This design was run with a modified .lib file in place of the original IHP SG13G2 PDK's. Gate delays, capacitances and power were changed (see the excerpt below), so these are not the results of the original IHP SG13G2. The PDK's .lef, .gds and wire RC files are unchanged.

[src/rtl/nibble_serial_adder.sv]
// -----------------------------------------------------------------------------
// nibble_serial_adder
//   Multi-cycle WIDTH-bit adder/subtractor built around one 4-bit ripple-carry
//   slice. Operands are accepted in IDLE. One nibble is processed per clock,
//   LSB nibble first, with the carry held in a register between nibbles. The
//   result is held in DONE until the consumer takes it. Only one operation is
//   in flight at a time.
//
// Ports
//   clk        in   rising-edge clock
//   rst_n      in   asynchronous active-low reset
//   in_valid   in   operands present
//   in_ready   out  block can accept operands (IDLE only, never while in reset)
//   a, b       in   WIDTH-bit operands (two's complement for ovf)
//   cin        in   carry-in for addition; ignored when op_sub=1
//   op_sub     in   0: a+b+cin, 1: a-b computed as a+~b+1
//   out_valid  out  result present
//   out_ready  in   consumer accepts result
//   sum        out  WIDTH-bit result, meaningful only while out_valid=1
//   cout       out  carry out of the MSB (subtract: 1 = no borrow)
//   ovf        out  signed overflow
// -----------------------------------------------------------------------------
module nibble_serial_adder #(
  parameter int WIDTH = 16
) (
  input  logic             clk,
  input  logic             rst_n,
  input  logic             in_valid,
  output logic             in_ready,
  input  logic [WIDTH-1:0] a,
  input  logic [WIDTH-1:0] b,
  input  logic             cin,
  input  logic             op_sub,
  output logic             out_valid,
  input  logic             out_ready,
  output logic [WIDTH-1:0] sum,
  output logic             cout,
  output logic             ovf
);

  localparam int NIBBLES = WIDTH / 4;
  // A single-nibble build still needs a one-bit counter.
  localparam int CW      = (NIBBLES > 1) ? $clog2(NIBBLES) : 1;

  typedef enum logic [1:0] {
    ST_IDLE = 2'd0,
    ST_RUN  = 2'd1,
    ST_DONE = 2'd2
  } state_t;

  // 4-bit ripple-carry slice: returns {carry_out, sum[3:0]}.
  function automatic logic [4:0] rca4(input logic [3:0] x, input logic [3:0] y,
                                      input logic c);
    logic [4:0] r;
    logic       cc;
    cc = c;
    r  = 5'd0;
    for (int i = 0; i < 4; i++) begin
      r[i] = x[i] ^ y[i] ^ cc;
      cc   = (x[i] & y[i]) | (cc & (x[i] ^ y[i]));
    end
    r[4] = cc;
    return r;
  endfunction

  state_t          state_q, state_d;
  logic [CW-1:0]   cnt_q, cnt_d;
  logic [WIDTH-1:0] a_q, a_d;
  logic [WIDTH-1:0] b_q, b_d;       // b already inverted for subtraction
  logic            carry_q, carry_d;
  logic [WIDTH-1:0] sum_q, sum_d;
  logic            cout_q, cout_d;
  logic            ovf_q, ovf_d;
  logic            rdy_en_q;        // keeps in_ready low until first edge after reset

  logic            accept_s;
  logic            last_s;
  logic [WIDTH-1:0] a_sh_s, b_sh_s, nib_sh_s;
  logic [4:0]      slice_s;

  // State register.
  always_ff @(posedge clk or negedge rst_n) begin
    if (!rst_n) begin
      state_q <= ST_IDLE;
    end else begin
      state_q <= state_d;
    end
  end

  // Next-state logic.
  always_comb begin
    state_d = state_q;
    case (state_q)
      ST_IDLE: begin
        if (accept_s) state_d = ST_RUN;
        else          state_d = ST_IDLE;
      end
      ST_RUN: begin
        if (last_s) state_d = ST_DONE;
        else        state_d = ST_RUN;
      end
      ST_DONE: begin
        if (out_ready) state_d = ST_IDLE;
        else           state_d = ST_DONE;
      end
      default: state_d = ST_IDLE;
    endcase
  end

  // Output decode from registered state.
  always_comb begin
    in_ready  = (state_q == ST_IDLE) && rdy_en_q;
    out_valid = (state_q == ST_DONE);
    sum       = sum_q;
    cout      = cout_q;
    ovf       = ovf_q;
  end

  // Slice operand selection for the current nibble.
  always_comb begin
    accept_s = in_valid && (state_q == ST_IDLE) && rdy_en_q;
    last_s   = (cnt_q == CW'(NIBBLES - 1));
    a_sh_s   = a_q >> {cnt_q, 2'b00};
    b_sh_s   = b_q >> {cnt_q, 2'b00};
    nib_sh_s = WIDTH'(4'hF) << {cnt_q, 2'b00};
    slice_s  = rca4(a_sh_s[3:0], b_sh_s[3:0], carry_q);
  end

  // Datapath next-state: operand capture in IDLE, one nibble per RUN cycle.
  always_comb begin
    cnt_d   = cnt_q;
    a_d     = a_q;
    b_d     = b_q;
    carry_d = carry_q;
    sum_d   = sum_q;
    cout_d  = cout_q;
    ovf_d   = ovf_q;
    case (state_q)
      ST_IDLE: begin
        if (accept_s) begin
          a_d     = a;
          b_d     = op_sub ? ~b : b;
          carry_d = op_sub ? 1'b1 : cin;
          cnt_d   = '0;
        end else begin
          cnt_d   = cnt_q;
        end
      end
      ST_RUN: begin
        sum_d   = (sum_q & ~nib_sh_s) | (WIDTH'(slice_s[3:0]) << {cnt_q, 2'b00});
        carry_d = slice_s[4];
        if (last_s) begin
          cnt_d  = '0;
          cout_d = slice_s[4];
          // Overflow: operands agree in sign but the result sign differs.
          ovf_d  = (a_q[WIDTH-1] == b_q[WIDTH-1]) && (slice_s[3] != a_q[WIDTH-1]);
        end else begin
          cnt_d  = cnt_q + CW'(1);
        end
      end
      default: begin
        cnt_d = cnt_q;
      end
    endcase
  end

  // Datapath registers.
  always_ff @(posedge clk or negedge rst_n) begin
    if (!rst_n) begin
      cnt_q    <= '0;
      a_q      <= '0;
      b_q      <= '0;
      carry_q  <= 1'b0;
      sum_q    <= '0;
      cout_q   <= 1'b0;
      ovf_q    <= 1'b0;
      rdy_en_q <= 1'b0;
    end else begin
      cnt_q    <= cnt_d;
      a_q      <= a_d;
      b_q      <= b_d;
      carry_q  <= carry_d;
      sum_q    <= sum_d;
      cout_q   <= cout_d;
      ovf_q    <= ovf_d;
      rdy_en_q <= 1'b1;
    end
  end

endmodule

[config.mk]
export PLATFORM = ihp-sg13g2
export DESIGN_NAME = nibble_serial_adder
export DESIGN_NICKNAME = d
export VERILOG_FILES = /design/src/rtl/nibble_serial_adder.sv
export SDC_FILE = /design/constraint.sdc
export NUM_CORES = 1
export LEC_CHECK = 0
export BUFFER_PORTS_ARGS = -buffer_cell sg13g2_buf_2
export CELL_PAD_IN_SITES_DETAIL_PLACEMENT = 0
export CELL_PAD_IN_SITES_GLOBAL_PLACEMENT = 1
export CORE_ASPECT_RATIO = 1.25
export CORE_MARGIN = 20
export CORE_UTILIZATION = 30
export CTS_CLUSTER_DIAMETER = 50
export DETAILED_ROUTE_END_ITERATION = 10
export GPL_TIMING_DRIVEN = 0
export HOLD_SLACK_MARGIN = 0.03
export LIB_FILES = /design/modified/sg13g2_stdcell_typ_1p20V_25C.lib
export PLACE_DENSITY_LB_ADDON = 0.1
export SLEW_MARGIN = 20
export SYNTH_ARGS = -nofsm -noshare
export SYNTH_HDL_FRONTEND = slang
export SYNTH_SLANG_ARGS = --single-unit
[constraint.sdc]
create_clock -name clk -period 5.05 [get_ports clk]
set_input_delay 1.01 -clock clk [delete_from_list [all_inputs] [get_ports clk]]
set_output_delay 1.01 -clock clk [all_outputs]
set_load 0.005 [all_outputs]
[ihp-sg13g2_excerpts/config.mk]
# Some lines of ihp-sg13g2/config.mk
# A value set with ?= is a default, which the design's own settings replace.
export DONT_USE_CELLS += \
sg13g2_lgcp_1 \
sg13g2_sighold \
sg13g2_slgcp_1 \
sg13g2_dfrbp_2
export MIN_ROUTING_LAYER    ?= Metal2
export MAX_ROUTING_LAYER    ?= Metal5
[ihp-sg13g2_excerpts/tech.lef]
# Some lines of ihp-sg13g2/lef/sg13g2_tech.lef
LAYER Metal2
  TYPE ROUTING ;
  DIRECTION VERTICAL ;
  PITCH 0.48 ;
  WIDTH 0.20 ;
END Metal2
LAYER Metal3
  TYPE ROUTING ;
  DIRECTION HORIZONTAL ;
  PITCH 0.42 ;
  WIDTH 0.20 ;
END Metal3
LAYER Metal4
  TYPE ROUTING ;
  DIRECTION VERTICAL ;
  PITCH 0.48 ;
  WIDTH 0.20 ;
END Metal4
LAYER Metal5
  TYPE ROUTING ;
  DIRECTION HORIZONTAL ;
  PITCH 0.42 ;
  WIDTH 0.20 ;
END Metal5
# Some lines of ihp-sg13g2/lef/sg13g2_stdcell.lef
SITE CoreSite
  CLASS CORE ;
  SIZE 0.48 BY 3.78 ;
END CoreSite
[ihp-sg13g2_excerpts/setRC.tcl]
# Some lines of ihp-sg13g2/setRC.tcl
# kohm/um and pF/um, for estimates until the routed wires are extracted.
set_layer_rc -layer Metal2 -resistance 2.53519E-03 -capacitance 1.69121E-04
set_layer_rc -layer Metal3 -resistance 1.54329E-03 -capacitance 1.82832E-04
set_layer_rc -layer Metal4 -resistance 6.31424E-04 -capacitance 1.66454E-04
set_layer_rc -layer Metal5 -resistance 6.84051E-04 -capacitance 8.57431E-05
set_wire_rc -signal -resistance 2.07259E-03 -capacitance 1.73072E-04
set_wire_rc -clock -resistance 2.48603E-03 -capacitance 1.44812E-04
[ihp-sg13g2_excerpts/modified/cells.lib]
/* modified .lib (not the original values) */
/* An excerpt, not the whole library; the values are the modified ones that the flow read. Cells:
   for some kinds of gate, the type with the most total area after synthesis of the first run. It
   also covers part of the worst setup path after synthesis of the first run. Delay tables are given
   for some arcs of that path, cut to the rows and columns near its slews and loads. Of an arc's
   conditions, only those that set its delay on the path are kept. Further tables are examples, with
   their first few index points only. Everything else is left out. */
/* /design/modified/sg13g2_stdcell_typ_1p20V_25C.lib (modified) */
library (sg13g2_stdcell_typ_1p20V_25C) {
  delay_model : table_lookup;
  capacitive_load_unit (1,pf);
  leakage_power_unit : "1pW";
  time_unit : "1ns";
  voltage_unit : "1V";
  nom_voltage : 1.2;
  power_lut_template (POWER_7x7ds1) {
    variable_1 : input_transition_time;
    variable_2 : total_output_net_capacitance;
  }
  lu_table_template (TIMING_DELAY_7x7ds1) {
    variable_1 : input_net_transition;
    variable_2 : total_output_net_capacitance;
  }
  power_lut_template (passive_POWER_7x1ds1) {
    variable_1 : input_transition_time;
  }
  cell (sg13g2_a21oi_1) {
    area : 9.072;
    cell_leakage_power : 235.823;
    pin (Y) {
      direction : "output";
      function : "!((A1*A2)+B1)";
    }
    pin (A1) {
      direction : "input";
      capacitance : 0.00310434;
    }
    pin (A2) {
      direction : "input";
      capacitance : 0.00314097;
    }
    pin (B1) {
      direction : "input";
      capacitance : 0.00296464;
    }
  }
  cell (sg13g2_a221oi_1) {
    area : 14.5152;
    pin (Y) {
      direction : "output";
      function : "!((A1*A2)+(B1*B2)+C1)";
      timing () {
        related_pin : "A1";
        timing_sense : negative_unate;
        timing_type : combinational;
        when : "(A2 * B1 * !B2 * !C1)";
        cell_rise (TIMING_DELAY_7x7ds1) {
          index_1 ("0.0186, 0.0966");
          index_2 ("0.001, 0.0234");
          values ( \
            "0.181543, 0.522495", \
            "0.229733, 0.57426" \
          );
        }
      }
    }
    pin (A1) {
      direction : "input";
      capacitance : 0.00305555;
    }
    pin (A2) {
      direction : "input";
      capacitance : 0.00309254;
    }
    pin (B1) {
      direction : "input";
      capacitance : 0.00301227;
    }
    pin (B2) {
      direction : "input";
      capacitance : 0.00311121;
    }
    pin (C1) {
      direction : "input";
      capacitance : 0.00294158;
    }
  }
  cell (sg13g2_and2_1) {
    area : 9.072;
    cell_leakage_power : 166.508;
    pin (X) {
      direction : "output";
      function : "(A*B)";
      timing () {
        related_pin : "A";
        timing_sense : positive_unate;
        timing_type : combinational;
        cell_rise (TIMING_DELAY_7x7ds1) {
          index_1 ("0.0186, 0.0966");
          index_2 ("0.001, 0.0234");
          values ( \
            "0.0921535, 0.187764", \
            "0.136897, 0.233861" \
          );
        }
      }
    }
    pin (A) {
      direction : "input";
      capacitance : 0.00249171;
    }
    pin (B) {
      direction : "input";
      capacitance : 0.0024854;
    }
  }
  cell (sg13g2_buf_1) {
    area : 7.2576;
    cell_leakage_power : 155.547;
    pin (X) {
      direction : "output";
      function : "A";
    }
    pin (A) {
      direction : "input";
      capacitance : 0.00230866;
    }
  }
  cell (sg13g2_buf_16) {
    area : 45.36;
    pin (X) {
      direction : "output";
      function : "A";
      timing () {
        related_pin : "A";
        timing_sense : positive_unate;
        timing_type : combinational;
        cell_fall (TIMING_DELAY_7x7ds1) {
          index_1 ("0.0186, 0.0966, 0.174");
          index_2 ("0.001, 0.3744");
          values ( \
            "0.103522, 0.212478", \
            "0.164257, 0.275336", \
            "0.204583, 0.319011" \
          );
        }
      }
    }
    pin (A) {
      direction : "input";
      capacitance : 0.0173909;
    }
  }
  cell (sg13g2_dfrbpq_1) {
    area : 48.9888;
    cell_leakage_power : 689.197;
    pin (Q) {
      direction : "output";
      function : "IQ";
      timing () {
        related_pin : "CLK";
        timing_sense : non_unate;
        timing_type : rising_edge;
        cell_fall (TIMING_DELAY_7x7ds1) {
          index_1 ("0.0186, 0.0966");
          index_2 ("0.001, 0.0234");
          values ( \
            "0.152742, 0.207027", \
            "0.189975, 0.244384" \
          );
        }
      }
    }
    pin (CLK) {
      direction : "input";
      capacitance : 0.00276968;
      internal_power () {
        rise_power (passive_POWER_7x1ds1) {
          index_1 ("0.0186, 0.0966");
          values ( \
            "0.0108259, 0.0104473" \
          );
        }
      }
    }
    pin (D) {
      direction : "input";
      capacitance : 0.00141962;
    }
    pin (RESET_B) {
      direction : "input";
      capacitance : 0.00508666;
    }
    ff (IQ,IQN) {
      clear : "RESET_B'";
      clocked_on : "CLK";
      next_state : "D";
    }
  }
  cell (sg13g2_inv_1) {
    area : 5.4432;
    cell_leakage_power : 97.0249;
    pin (Y) {
      direction : "output";
      function : "!(A)";
      timing () {
        related_pin : "A";
        timing_sense : negative_unate;
        timing_type : combinational;
        cell_rise (TIMING_DELAY_7x7ds1) {
          index_1 ("0.0186, 0.0966, 0.174");
          index_2 ("0.001, 0.0234");
          values ( \
            "0.0341374, 0.140929", \
            "0.0661234, 0.211449", \
            "0.0821024, 0.26731" \
          );
        }
      }
    }
    pin (A) {
      direction : "input";
      capacitance : 0.00252336;
    }
  }
  cell (sg13g2_mux2_1) {
    area : 18.144;
    cell_leakage_power : 443.41;
    pin (X) {
      direction : "output";
      function : "(!S*A0)+(S*A1)";
      timing () {
        related_pin : "S";
        timing_sense : negative_unate;
        timing_type : combinational;
        when : "(A0 * !A1)";
        cell_fall (TIMING_DELAY_7x7ds1) {
          index_1 ("0.3294, 0.6408");
          index_2 ("0.001, 0.0234");
          values ( \
            "0.384905, 0.498392", \
            "0.461677, 0.575206" \
          );
        }
      }
      internal_power () {
        related_pin : "S";
        rise_power (POWER_7x7ds1) {
          index_1 ("0.0186, 0.0966, 0.174");
          index_2 ("0.001, 0.0234");
          values ( \
            "0.00526453, 0.00548527", \
            "0.00521155, 0.0054211", \
            "0.00519345, 0.00536194" \
          );
        }
      }
    }
    pin (A0) {
      direction : "input";
      capacitance : 0.00283616;
    }
    pin (A1) {
      direction : "input";
      capacitance : 0.0029423;
    }
    pin (S) {
      direction : "input";
      capacitance : 0.00515132;
    }
  }
  cell (sg13g2_mux4_1) {
    area : 38.1024;
    pin (X) {
      direction : "output";
      function : "(A0*(!S0*!S1))+(A1*(S0*!S1))+(A2*(!S0*S1))+(A3*(S0*S1))";
      timing () {
        related_pin : "S0";
        timing_sense : negative_unate;
        timing_type : combinational;
        when : "(A2 * !A3 * S1)";
        cell_rise (TIMING_DELAY_7x7ds1) {
          index_1 ("0.0186, 0.0966, 0.174");
          index_2 ("0.001, 0.0234");
          values ( \
            "0.30234, 0.441011", \
            "0.366498, 0.50573", \
            "0.409768, 0.54829" \
          );
        }
      }
    }
    pin (A0) {
      direction : "input";
      capacitance : 0.00283805;
    }
    pin (A1) {
      direction : "input";
      capacitance : 0.00281493;
    }
    pin (A2) {
      direction : "input";
      capacitance : 0.00283667;
    }
    pin (A3) {
      direction : "input";
      capacitance : 0.00289967;
    }
    pin (S0) {
      direction : "input";
      capacitance : 0.00841376;
    }
    pin (S1) {
      direction : "input";
      capacitance : 0.00511841;
    }
  }
  cell (sg13g2_nand2b_1) {
    area : 9.072;
    cell_leakage_power : 241.802;
    pin (Y) {
      direction : "output";
      function : "!(!A_N*B)";
      timing () {
        related_pin : "A_N";
        timing_sense : positive_unate;
        timing_type : combinational;
        cell_rise (TIMING_DELAY_7x7ds1) {
          index_1 ("0.0186, 0.0966");
          index_2 ("0.001, 0.0234");
          values ( \
            "0.0901155, 0.203384", \
            "0.147813, 0.262069" \
          );
        }
      }
    }
    pin (A_N) {
      direction : "input";
      capacitance : 0.0019507;
    }
    pin (B) {
      direction : "input";
      capacitance : 0.00263207;
    }
  }
  cell (sg13g2_nor2_1) {
    area : 7.2576;
    cell_leakage_power : 195.699;
    pin (Y) {
      direction : "output";
      function : "!(A+B)";
      timing () {
        related_pin : "A";
        timing_sense : negative_unate;
        timing_type : combinational;
        cell_rise (TIMING_DELAY_7x7ds1) {
          index_1 ("0.0186, 0.0966");
          index_2 ("0.001, 0.0234, 0.039");
          values ( \
            "0.04027, 0.166, 0.252188", \
            "0.0629862, 0.195878, 0.282356" \
          );
        }
      }
    }
    pin (A) {
      direction : "input";
      capacitance : 0.00270621;
    }
    pin (B) {
      direction : "input";
      capacitance : 0.00259796;
    }
  }
  cell (sg13g2_o21ai_1) {
    area : 9.072;
    cell_leakage_power : 274.809;
    pin (Y) {
      direction : "output";
      function : "!((A1+A2)*B1)";
      timing () {
        related_pin : "A1";
        timing_sense : negative_unate;
        timing_type : combinational;
        cell_fall (TIMING_DELAY_7x7ds1) {
          index_1 ("0.0966, 0.174");
          index_2 ("0.001, 0.0234, 0.039");
          values ( \
            "0.109818, 0.264832, 0.362602", \
            "0.134829, 0.309447, 0.411079" \
          );
        }
      }
    }
    pin (A1) {
      direction : "input";
      capacitance : 0.00293325;
    }
    pin (A2) {
      direction : "input";
      capacitance : 0.00290632;
    }
    pin (B1) {
      direction : "input";
      capacitance : 0.00279238;
    }
  }
  cell (sg13g2_or2_1) {
    area : 9.072;
    cell_leakage_power : 130.98;
    pin (X) {
      direction : "output";
      function : "(A+B)";
      timing () {
        related_pin : "A";
        timing_sense : positive_unate;
        timing_type : combinational;
        cell_rise (TIMING_DELAY_7x7ds1) {
          index_1 ("0.0186, 0.0966");
          index_2 ("0.001, 0.0234");
          values ( \
            "0.0946961, 0.205533", \
            "0.157131, 0.268847" \
          );
        }
      }
    }
    pin (A) {
      direction : "input";
      capacitance : 0.00227125;
    }
    pin (B) {
      direction : "input";
      capacitance : 0.00211335;
    }
  }
  cell (sg13g2_tiehi) {
    area : 7.2576;
    cell_leakage_power : 114.971;
    pin (L_HI) {
      direction : "output";
      function : "1";
    }
  }
  cell (sg13g2_xnor2_1) {
    area : 14.5152;
    cell_leakage_power : 284.36;
    pin (Y) {
      direction : "output";
      function : "!(A^B)";
      timing () {
        related_pin : "B";
        timing_sense : non_unate;
        timing_type : combinational;
        cell_rise (TIMING_DELAY_7x7ds1) {
          index_1 ("0.174, 0.3294, 0.6408");
          index_2 ("0.001, 0.0234, 0.039");
          values ( \
            "0.15935, 0.42835, 0.584442", \
            "0.200426, 0.530952, 0.701452", \
            "0.256214, 0.688219, 0.896558" \
          );
        }
      }
      internal_power () {
        related_pin : "B";
        rise_power (POWER_7x7ds1) {
          index_1 ("0.0186, 0.0966, 0.174");
          index_2 ("0.001, 0.0234, 0.039");
          values ( \
            "0.00676146, 0.00673336, 0.00657996", \
            "0.00647485, 0.00660885, 0.00657629", \
            "0.00647959, 0.0066207, 0.00657396" \
          );
        }
      }
    }
    pin (A) {
      direction : "input";
      capacitance : 0.00455365;
    }
    pin (B) {
      direction : "input";
      capacitance : 0.00412153;
    }
  }
}
Results with the modified .lib:
; The excerpt's cells in the synthesized netlist of the first run
[synth_cells_by_type]
columns = cell_type, count, area_um2
row1 = dfrbpq_1, 56, 2743.4
row2 = mux2_1, 34, 616.9
row3 = xnor2_1, 23, 333.8
row4 = mux4_1, 8, 304.8
row5 = a21oi_1, 20, 181.4
row6 = nor2_1, 23, 166.9
row7 = buf_1, 9, 65.3
row8 = nand2b_1, 6, 54.4
row9 = buf_16, 1, 45.4
row10 = or2_1, 4, 36.3
row11 = and2_1, 3, 27.2
row12 = o21ai_1, 3, 27.2
row13 = inv_1, 3, 16.3
row14 = a221oi_1, 1, 14.5
row15 = tiehi, 1, 7.3
row16 = other types (9), 20, 190.4
row17 = total, 215, 4831.7

; Slew, load and delay along the worst setup path after synthesis of the first run
; Ideal clock, no wire load.
[synth_path_start]
path_kind = register to register
launch_clock_arrival_ns = 0.0000
[synth_path_arcs]
columns = cell_type, arc, edges, in_slew_ns, load_cap_pF, arc_delay_ns, t_out_ns
row1 = dfrbpq_1, CLK to Q, rise to fall, 0.0000, 0.0171, 0.1829, 0.1829
row2 = buf_16, A to X, fall to fall, 0.0600, 0.0349, 0.1458, 0.3286
row3 = mux4_1, S0 to X, fall to rise, 0.0392, 0.0101, 0.3759, 0.7045
row4 = o21ai_1, A1 to Y, rise to fall, 0.1075, 0.0053, 0.1435, 0.8480
row5 = a21o_1, A2 to X, fall to fall, 0.0891, 0.0056, 0.2414, 1.0894
row6 = a221oi_1, A1 to Y, fall to rise, 0.0602, 0.0099, 0.3435, 1.4330
row7 = xnor2_1, B to Y, rise to rise, 0.3268, 0.0171, 0.4372, 1.8701
row8 = mux2_1, S to X, rise to fall, 0.3673, 0.0031, 0.4049, 2.2750
row9 = a21oi_1, A2 to Y, fall to rise, 0.0624, 0.0014, 0.1245, 2.3994
[synth_capture]
arrival_time_ns = 2.3994
required_ns = 4.9169
path_slack_ns = 2.5175

Results with the modified .lib:
==> results of run 1 <==
==> logic make-up after synthesis <==
kind of cell	count (synthesis)	synth area share, %
flip-flops	56	56.8
XOR/XNOR	24	7.21
AND/OR/NAND/NOR	49	8.07
other	1	0.150
buffers and inverters	15	3.12
multiplexers	42	19.1
AO/OA/AOI/OAI	28	5.59
==> final cells by class <==
cell class              instances  area [µm²]
fillers                       981        9810
tie cells                       1        7.26
clock buffers                   9         131
multi-input cells             143        1930
repair buffers                 74         639
inverters                       3        16.3
plain buffers                  12         134
flip-flops and latches         56        2740
==> layer usage <==
| metal | GRT usage, % | wire length, µm | vias up |
|---|---|---|---|
| Metal2 | 11.7 | 5010 | 796 |
| Metal5 | 0 | 0 | - |
| Metal4 | 0 | 63 | 0 |
| Metal3 | 7.97 | 4470 | 8 |
| Metal1 | - | - | 964 |
==> registers in the layout (all words and copies together), names as in the netlist <==
signal    count
a_q          16
carry_q       1
cout          1
state_q       2
sum          16
ovf           1
b_q          16
cnt_q         2
rdy_en_q      1
==> power by group <==
group / internal [µW] / total [µW] / switching, µW
clock network: 60.7 / 152 / 90.6
registers: 879 / 954 / 74.9
logic: 276 / 601 / 324
==> Yosys cell counts <==
master     n  area share, %
mux2_1    34             13
nand2_1    7            1.1
and2_1     3           0.56
mux4_1     8            6.3
buf_4      1           0.30
nor2b_1    2           0.38
xor2_1     1           0.30
xnor2_1   23            6.9
a21oi_1   20            3.8
buf_1      9            1.4
a21o_1     2           0.53
o21ai_1    3           0.56
tiehi      1           0.15
nor2_1    23            3.5
inv_1      3           0.34
a22oi_1    2           0.45
buf_16     1           0.94
or2_1      4           0.75
buf_2      1           0.19
nand2b_1   6            1.1
a221oi_1   1           0.30
nor3_1     3           0.56
dfrbpq_1  56             57
nand3_1    1           0.19
==> layout by cell type, fill, tap and decap left out <==
cell type,netlist,final
nor2b_1,2,2
inv_1,3,3
buf_1,9,27
dfrbpq_1,56,56
xor2_1,1,1
nand2_1,7,7
buf_2,1,57
a21oi_1,20,20
or2_1,4,4
a21o_1,2,2
and2_1,3,3
nor3_1,3,3
nor2_1,23,23
tiehi,1,1
xnor2_1,23,23
a221oi_1,1,1
buf_16,1,1
nand3_1,1,1
nand2b_1,6,6
o21ai_1,3,3
mux4_1,8,8
a22oi_1,2,2
buf_4,1,10
mux2_1,34,34
==> how the worst max path moves through the flow <==
| stage | startpoint | end |
|---|---|---|
| finish | cnt_q[1]$_DFFE_PN0P_ | ovf$_DFFE_PN0P_ |
| global route | cnt_q[1]$_DFFE_PN0P_ | ovf$_DFFE_PN0P_ |
| CTS | cnt_q[1]$_DFFE_PN0P_ | ovf$_DFFE_PN0P_ |
| detailed placement | in_valid | b_q[7]$_DFFE_PN0P_ |
| global placement | cnt_q[1]$_DFFE_PN0P_ | ovf$_DFFE_PN0P_ |
| floorplan | cnt_q[1]$_DFFE_PN0P_ | ovf$_DFFE_PN0P_ |
==> critical path, cell delays in order (launching register included) <==
cell	delay [ns]
dfrbpq_1	0.22
buf_16	0.16
mux4_1	0.43
o21ai_1	0.18
a21o_1	0.27
a221oi_1	0.45
xnor2_1	0.63
mux2_1	0.46
a21oi_1	0.14
==> metrics by stage <==
step	utilization [%]	power (µW)	instances
2_1_floorplan	-	1370	215
3_3_place_gp	34.6	1580	271
3_5_place_dp	35.5	1590	289
4_1_cts	36.3	1740	298
5_1_grt	36.3	1840	298
6_report	36.3	1710	298
==> impl_metrics.csv, run 1 <==
group,metric,value,unit
sta,setup_violations,0,
worst_hold_path,whs_path_depth,2,
power_and_ir_drop,power.static_leakage,1.24,µW
setup_path,cp_max_fo,6,
worst_hold_path,worstHoldPathType,"flop to flop",
clocking,clk_latency,0.43,ns
sta,hold_slack,0.342,ns
drt,num_vias,1768,
floorplanning,die_y,182,µm
yosys,ys_warn_count,1,
final_layout,area_delta_synth_final,15.9,%
job,maxCapViolCount,0,
drt,vias_per_cell,5.93,
clocking,cts_root_buf,"buf_4",
setup_path,critPathRequiredTime,5.35,ns
yosys,netlist_area,4830,µm²
final_layout,diodes,0,
grt,grt_pass1_vias,2040,
grt,grt_max_degree,9,
floorplanning,tap_cells,0,
power_and_ir_drop,ir_drop,5.23,mV
final_layout,drive_gt1_share,22.8,%
sta,finalCritPeriodShare,60.6,%
drt,drc,0,
floorplanning,die_w,154,µm
placed_design,hpwl,7530,µm
sta,drv_slew,0,
clocking,cts_sinks,56,
clocking,post-cts-setup-buffers,0,
yosys,syn_nets,253,
grt,grt_pass1_wl,14200,µm
drt,first_pass_iters,6,
floorplanning,num_rows,36,
grt,antenna_found_initial,0,
drt,wl_per_cell,32.0,µm
worst_hold_path,holdPathEnd,"b_q[3]$_DFFE_PN0P_",
clocking,numCtsBuffers,9,
placed_design,place_area,5470,µm²
grt,grt.total_usage,4.80,%
placed_design,port_buffers,56,
placed_design,place_ws,1.67,ns
final_layout,nNetsFinal,338,
floorplanning,start_util,31.3,%
status,outcome,"finished clean",
yosys,syn_area_per_cell,22.5,µm²
floorplanning,core,15400,µm²
sta,rsz0062_at_grt,"no",
sta,fin_ws,1.99,ns
sta,setup_tns,0,ns
grt,grt-ovfl-total,0,
clocking,clockBufferDepth,2,
clocking,ctsHtreeMaxLevel,3,
clocking,cts_resized,0,
floorplanning,ioPinCount,58,
sta,hold_viol,0,
sta,period_minus_slack,3.06,ns
setup_path,cp.arrival,3.36,ns
sta,fmax,327,MHz
sta,maxSlewHeadroom,79.2,%
setup_path,rr_endpoint,"ovf$_DFFE_PN0P_",
yosys,synth-seq-cells,56,
setup_path,reg2regPathDepth,8,
placed_design,gp_congestion,0.503,
yosys,seq_area_frac_synth,56.8,%
sta,worstMarginPinSlew,0.521,ns
clocking,cts_tree,"built",
clocking,clk_pin_slew,0.08,ns
yosys,syn_inst,215,
setup_path,rrSetupSlack,1.99,ns
setup_path,crit_path_start_kind,"flop",
setup_path,path_class,"flop to flop",
drt,wl,9540,µm
sta,finalClockSkew,0.00416,ns
drt,dr.first_iter.drc_count,55,
setup_path,r2r_start,"cnt_q[1]$_DFFE_PN0P_",
yosys,synth_cell_types,24,
final_layout,finish.instance_area,5600,µm²
sta,drv_fanout,0,
floorplanning,die_area,27900,µm²
worst_hold_path,min_from,"b_q[3]$_DFFE_PN0P_",
setup_path,crit_path_end_kind,"flop",
clocking,hold_buffers,0,
drt,route.antenna.remaining_nets,0,
power_and_ir_drop,powerDensity,305,nW/µm²
Power figures use the tool's default switching activity.
==> inputs of run 2 (changes only) <==
- ABC_AREA: not set -> 1
- clock period: 5.05 -> 3.02 ns (I/O delays scaled with it)
Results with the modified .lib:
==> impl_metrics.csv, run 2 <==
group,metric,value,unit
status,outcome,"finished clean",
floorplanning,die_area,29300,µm²
sta,hold_viol,0,
sta,finalClockSkew,0.00411,ns
sta,finalCritPeriodShare,70.5,%
sta,period_minus_slack,2.13,ns
drt,route.antenna.remaining_nets,0,
sta,setup_violations,0,
yosys,ys_warn_count,1,
final_layout,area_delta_synth_final,16.4,%
final_layout,final_common_cell,"nor2_1",
yosys,netlist_top_cells_area,"dfrbpq_1 53%, nor2_1 9.0%, mux2_1 7.4%",
grt,antenna_found_initial,0,
drt,vias_per_cell,5.34,
clocking,cts_resized,0,
power_and_ir_drop,power,2890,µW
floorplanning,die_w,157,µm
setup_path,critPathRequiredTime,3.19,ns
setup_path,crit_path_end_kind,"flop",
floorplanning,num_rows,38,
setup_path,critPathLaunch,"cnt_q[0]$_DFFE_PN0P_",
yosys,syn_inst,318,
drt,drc,0,
floorplanning,core,16800,µm²
clocking,cts_tree,"built",
drt,dr.first_iter.drc_count,38,
sta,drv_slew,0,
drt,first_pass_iters,3,
yosys,synth_cell_types,21,
sta,worstMarginPinSlew,0.441,ns
setup_path,cp_max_fo,8,
yosys,yosysTopAreaCell,"dfrbpq_1",
yosys,seq_area_frac_synth,53.3,%
clocking,numCtsBuffers,9,
grt,grt_pass1_wl,16000,µm
final_layout,nNetsFinal,440,
setup_path,rrSetupSlack,0.89,ns
clocking,cts_sinks,56,
floorplanning,ioPinCount,58,
placed_design,port_buffers,56,
power_and_ir_drop,powerDensity,482,nW/µm²
yosys,synthTopCellsByCount,"64 x nor2_1, 56 x dfrbpq_1, 50 x inv_1",
sta,maxSlewHeadroom,82.4,%
yosys,synth_flop_cell,"dfrbpq_1",
floorplanning,start_util,30.7,%
placed_design,place.detailed.instances,391,
setup_path,crit_path_frequent_cell,"nor2_1",
setup_path,r2r_start,"cnt_q[0]$_DFFE_PN0P_",
clocking,clk_pin_slew,0.06,ns
worst_hold_path,worstHoldPathType,"flop to flop",
yosys,synth_most_common_cell,"nor2_1",
drt,route.metal3.wl,4820,µm
clocking,hold_buffers,0,
setup_path,critPathMaxStageDelay,0.32,ns
floorplanning,tap_cells,0,
grt,grt-ovfl-total,0,
grt,grt_pass1_vias,2363,
sta,drv_fanout,0,
grt,grt_max_degree,9,
clocking,ctsHtreeMaxLevel,3,
yosys,syn_area_per_cell,16.2,µm²
setup_path,rr_endpoint,"sum[6]$_DFFE_PN0P_",
clocking,clockBufferDepth,2,
sta,rsz0062_at_grt,"no",
power_and_ir_drop,power.static_leakage,1.34,µW
drt,num_vias,2136,
setup_path,reg2regPathDepth,10,
clocking,clk_latency,0.32,ns
drt,wl_metal4,99,µm
drt,wl,10400,µm
setup_path,path_class,"flop to flop",
sta,setup_tns,0,ns
drt,wl_metal2,5470,µm
floorplanning,die_y,186,µm
setup_path,crit_path_cell_trace,"buf_1, inv_4, nor2_1, a22oi_1, inv_1, nor2b_1, nor2_1, nor2_1, xor2_1, a21oi_1",
setup_path,crit_path_start_kind,"flop",
job,maxCapViolCount,0,
final_layout,drive_gt1_share,22.5,%
final_layout,final_cells,400,
power_and_ir_drop,ir_drop,4.47,mV
sta,fmax,470,MHz
final_layout,diodes,0,
grt,grt.total_usage,5.10,%
placed_design,hpwl,8350,µm
yosys,netlist_area,5140,µm²
yosys,synth-seq-cells,56,
drt,wl_per_cell,26.0,µm
clocking,cts_root_buf,"buf_8",
setup_path,critPathSlowestCell,"buf_1",
final_layout,fin_util,35.7,%
final_layout,final_cell_mix,"64 x nor2_1, 59 x buf_2, 56 x dfrbpq_1",
clocking,post-cts-setup-buffers,0,
placed_design,gp_congestion,0.512,
yosys,syn_nets,356,
setup_path,cp.arrival,2.30,ns
setup_path,worstSetupEndpoint,"sum[6]$_DFFE_PN0P_",
yosys,yosysTopAreaCellShare,53.3,%
==> run 2: how the worst min path moves through the flow <==
stage | from | to | depth (start not counted)
5_1_grt | sum[6]$_DFFE_PN0P_ | sum[6]$_DFFE_PN0P_ | 2
6_report | sum[2]$_DFFE_PN0P_ | sum[2]$_DFFE_PN0P_ | 2
3_3_place_gp | sum[2]$_DFFE_PN0P_ | sum[2]$_DFFE_PN0P_ | 2
3_5_place_dp | sum[6]$_DFFE_PN0P_ | sum[6]$_DFFE_PN0P_ | 2
2_1_floorplan | b_q[10]$_DFFE_PN0P_ | b_q[10]$_DFFE_PN0P_ | 2
4_1_cts | sum[6]$_DFFE_PN0P_ | sum[6]$_DFFE_PN0P_ | 2
==> run 2: layer usage <==
layer	global-route usage [%]	vias up	part of all wire (%)
Metal5	0	-	0
Metal4	0	0	0.95
Metal3	7.99	23	46
Metal2	13.0	911	53
Metal1	-	1202	-
==> run 2: metrics by stage <==
step	hold WS [ns]	setup slack, ns	cell area, µm²
6_report	0.330	0.891	5990
5_1_grt	0.345	0.584	5990
4_1_cts	0.336	0.862	5990
3_5_place_dp	0.314	0.641	5780
3_3_place_gp	0.317	0.961	5650
2_1_floorplan	0.301	1.28	5140
==> run 2: critical path, delay by kind of cell (launching register included) <==
kind / cells / cell delay [ns]
DFF: 1 / 0.21
xor gates and xnor gates: 1 / 0.31
AOI/OAI and AO/OA: 2 / 0.44
buffers and inverters: 3 / 0.55
and+or+nand+nor: 4 / 0.48
==> run 2: final cells by class <==
cell class / instances / area, µm²
multi-input cells: 197 / 2000
repair buffers: 73 / 631
plain buffers: 7 / 56.2
fillers: 1121 / 10800
inverters: 57 / 337
flip-flops and latches: 56 / 2740
tie cells: 1 / 7.26
clock buffers: 9 / 212
==> run 2: kinds of logic after synthesis <==
group | share of synthesized area (%)
buffers and inverters | 7.65
and+or+nand+nor | 19.0
other | 0.141
muxes | 7.41
DFF | 53.3
xor gates and xnor gates | 5.36
AOI/OAI and AO/OA | 7.12
==> run 2: report_power, final <==
group	internal, µW	total (µW)	switching [µW]
logic	357	942	585
registers	1450	1560	111
clock network	202	380	177
==> inputs of run 3 (changes only) <==
- clock period: 3.02 -> 2.17 ns (I/O delays scaled with it)
Results with the modified .lib:
==> impl_metrics.csv, run 3 (synthesis results as in run 2) <==
group,metric,value,unit
clocking,cts_root_buf,"buf_8",
setup_path,crit_path_cell_trace,"buf_4, inv_4, nor2_2, inv_4, nor2b_2, nor2_1, nand2_2, inv_2, nor2_2, nor2_2, nor2b_1, nor2b_2, xor2_1, a21oi_1",
clocking,numCtsBuffers,9,
final_layout,final_cell_mix,"63 x nor2_1, 59 x buf_2, 56 x dfrbpq_1",
clocking,clk_pin_slew,0.06,ns
setup_path,critPathLaunch,"cnt_q[0]$_DFFE_PN0P_",
sta,drv_slew,0,
floorplanning,core,16800,µm²
setup_path,crit_path_start_kind,"flop",
floorplanning,die_w,157,µm
power_and_ir_drop,powerDensity,671,nW/µm²
floorplanning,ioPinCount,58,
worst_hold_path,worstHoldPathType,"flop to flop",
status,outcome,"finished clean",
setup_path,crit_path_end_kind,"flop",
sta,setup_tns,0,ns
setup_path,r2r_start,"cnt_q[0]$_DFFE_PN0P_",
grt,grt_use_metal4,0,%
grt,grt_util_metal2,13.0,%
sta,fmax,510,MHz
sta,hold_slack,0.332,ns
job,maxCapViolCount,0,
sta,finalClockSkew,0.00418,ns
drt,drc,0,
setup_path,critPathSlowestCell,"xor2_1",
drt,wl_metal4,96,µm
final_layout,nNetsFinal,441,
final_layout,nFillCells,1121,
setup_path,cp_max_fo,8,
clocking,cts_sinks,56,
grt,grt_pass1_wl,16000,µm
drt,route.metal3.wl,4860,µm
setup_path,crit_buf_inv,4,
grt,grt_pass1_vias,2363,
placed_design,hpwl,8350,µm
clocking,clk_latency,0.32,ns
floorplanning,num_rows,38,
setup_path,path_class,"flop to flop",
sta,drv_fanout,0,
sta,rsz0062_at_grt,"no",
setup_path,cp.arrival,2.14,ns
drt,dr.first_iter.drc_count,46,
final_layout,area_delta_synth_final,16.8,%
grt,grt-ovfl-total,0,
drt,wl_metal2,5420,µm
setup_path,critPathMaxStageDelay,0.35,ns
placed_design,port_buffers,56,
final_layout,multi_input_area,2000,µm²
clocking,cts_tree,"built",
drt,wl,10400,µm
drt,num_vias,2154,
grt,antenna_found_initial,0,
sta,hold_viol,0,
sta,finalCritPeriodShare,90.4,%
final_layout,drive_gt1_share,22.9,%
grt,grt.total_usage,5.10,%
sta,worstMarginPinSlew,0.435,ns
grt,top_usage_layer,"Metal2",
floorplanning,start_util,30.7,%
sta,setup_violations,0,
floorplanning,die_y,186,µm
final_layout,diodes,0,
drt,wl_per_cell,25.9,µm
final_layout,layout.area.seq,2740,µm²
clocking,clockBufferDepth,2,
setup_path,critPathRequiredTime,2.35,ns
setup_path,crit_path_frequent_cell,"nor2_2",
floorplanning,die_area,29300,µm²
grt,grt_max_degree,9,
sta,period_minus_slack,1.96,ns
clocking,ctsHtreeMaxLevel,3,
worst_hold_path,min_from,"sum[2]$_DFFE_PN0P_",
setup_path,path_delay_family,"simple AND/OR/NAND/NOR gates",
grt,use_metal3,7.99,%
floorplanning,tap_cells,0,
sta,maxSlewHeadroom,82.7,%
placed_design,gp_congestion,0.512,
final_layout,final_common_cell,"nor2_1",
drt,vias_per_cell,5.37,
drt,first_pass_iters,4,
power_and_ir_drop,ir_drop,6.21,mV
power_and_ir_drop,power.static_leakage,1.34,µW
drt,route.antenna.remaining_nets,0,
-- run 3: cell count changes in the layout (fill, tap and decap cells not counted), sizes merged --
cell,delta
buf,+1
-- run 3: worst min-delay path, stage by stage (launching register included) --
cell and delay (ns):
dfrbpq_1 0.19, nor2_1 0.06, a21oi_1 0.06
-- run 3: path summary, 6_finish.rpt --
path	end	slack, ns	cells after the start
max	sum[2]$_DFFE_PN0P_	0.21	14
max reg2reg	sum[2]$_DFFE_PN0P_	0.21	14
min	sum[2]$_DFFE_PN0P_	0.33	2
min reg2reg	sum[2]$_DFFE_PN0P_	0.33	2
min in group asynchronous	b_q[6]$_DFFE_PN0P_	0.61	2
max in group asynchronous	b_q[5]$_DFFE_PN0P_	0.53	4
-- run 3: where the power goes --
group          internal [µW]  switching (µW)  total, µW
Clock                    282             248        530
Combinational            503             820       1320
Sequential              2020             155       2180
-- run 3: layout make-up --
cell class / count / area share [%]
Inverter: 57 / 5.62
Clock buffer: 9 / 3.53
Timing Repair Buffer: 74 / 10.8
Multi-Input combinational cell: 197 / 33.4
Sequential cell: 56 / 45.7
Tie cell: 1 / 0.121
Buffer: 7 / 0.937
-- run 3: what timing repair did --
action | 4_1_cts | 5_1_grt
resized for setup | 0 | 3
setup buffers | 0 | 1
hold buffers | 0 | 0
endpoints found under the setup margin | 0 | 15
-- run 3: metal layers --
metal	part of all wire [%]	vias up
Metal3	47	15
Metal4	0.92	0
Metal2	52	935
Metal5	0	-
Metal1	-	1204
-- run 3: through the flow --
| step | utilization, % | total power (µW) | cell area, µm² | cells | setup slack [ns] |
|---|---|---|---|---|---|
| floorplan | - | 3050 | 5140 | 318 | 0.595 |
| global placement | 33.7 | 3510 | 5650 | 374 | 0.281 |
| detailed placement | 34.5 | 3550 | 5780 | 391 | -0.0388 |
| CTS | 35.7 | 4080 | 5990 | 400 | 0.0122 |
| global route | 35.8 | 4350 | 6010 | 401 | 0.0339 |
| finish | 35.8 | 4030 | 6010 | 401 | 0.208 |
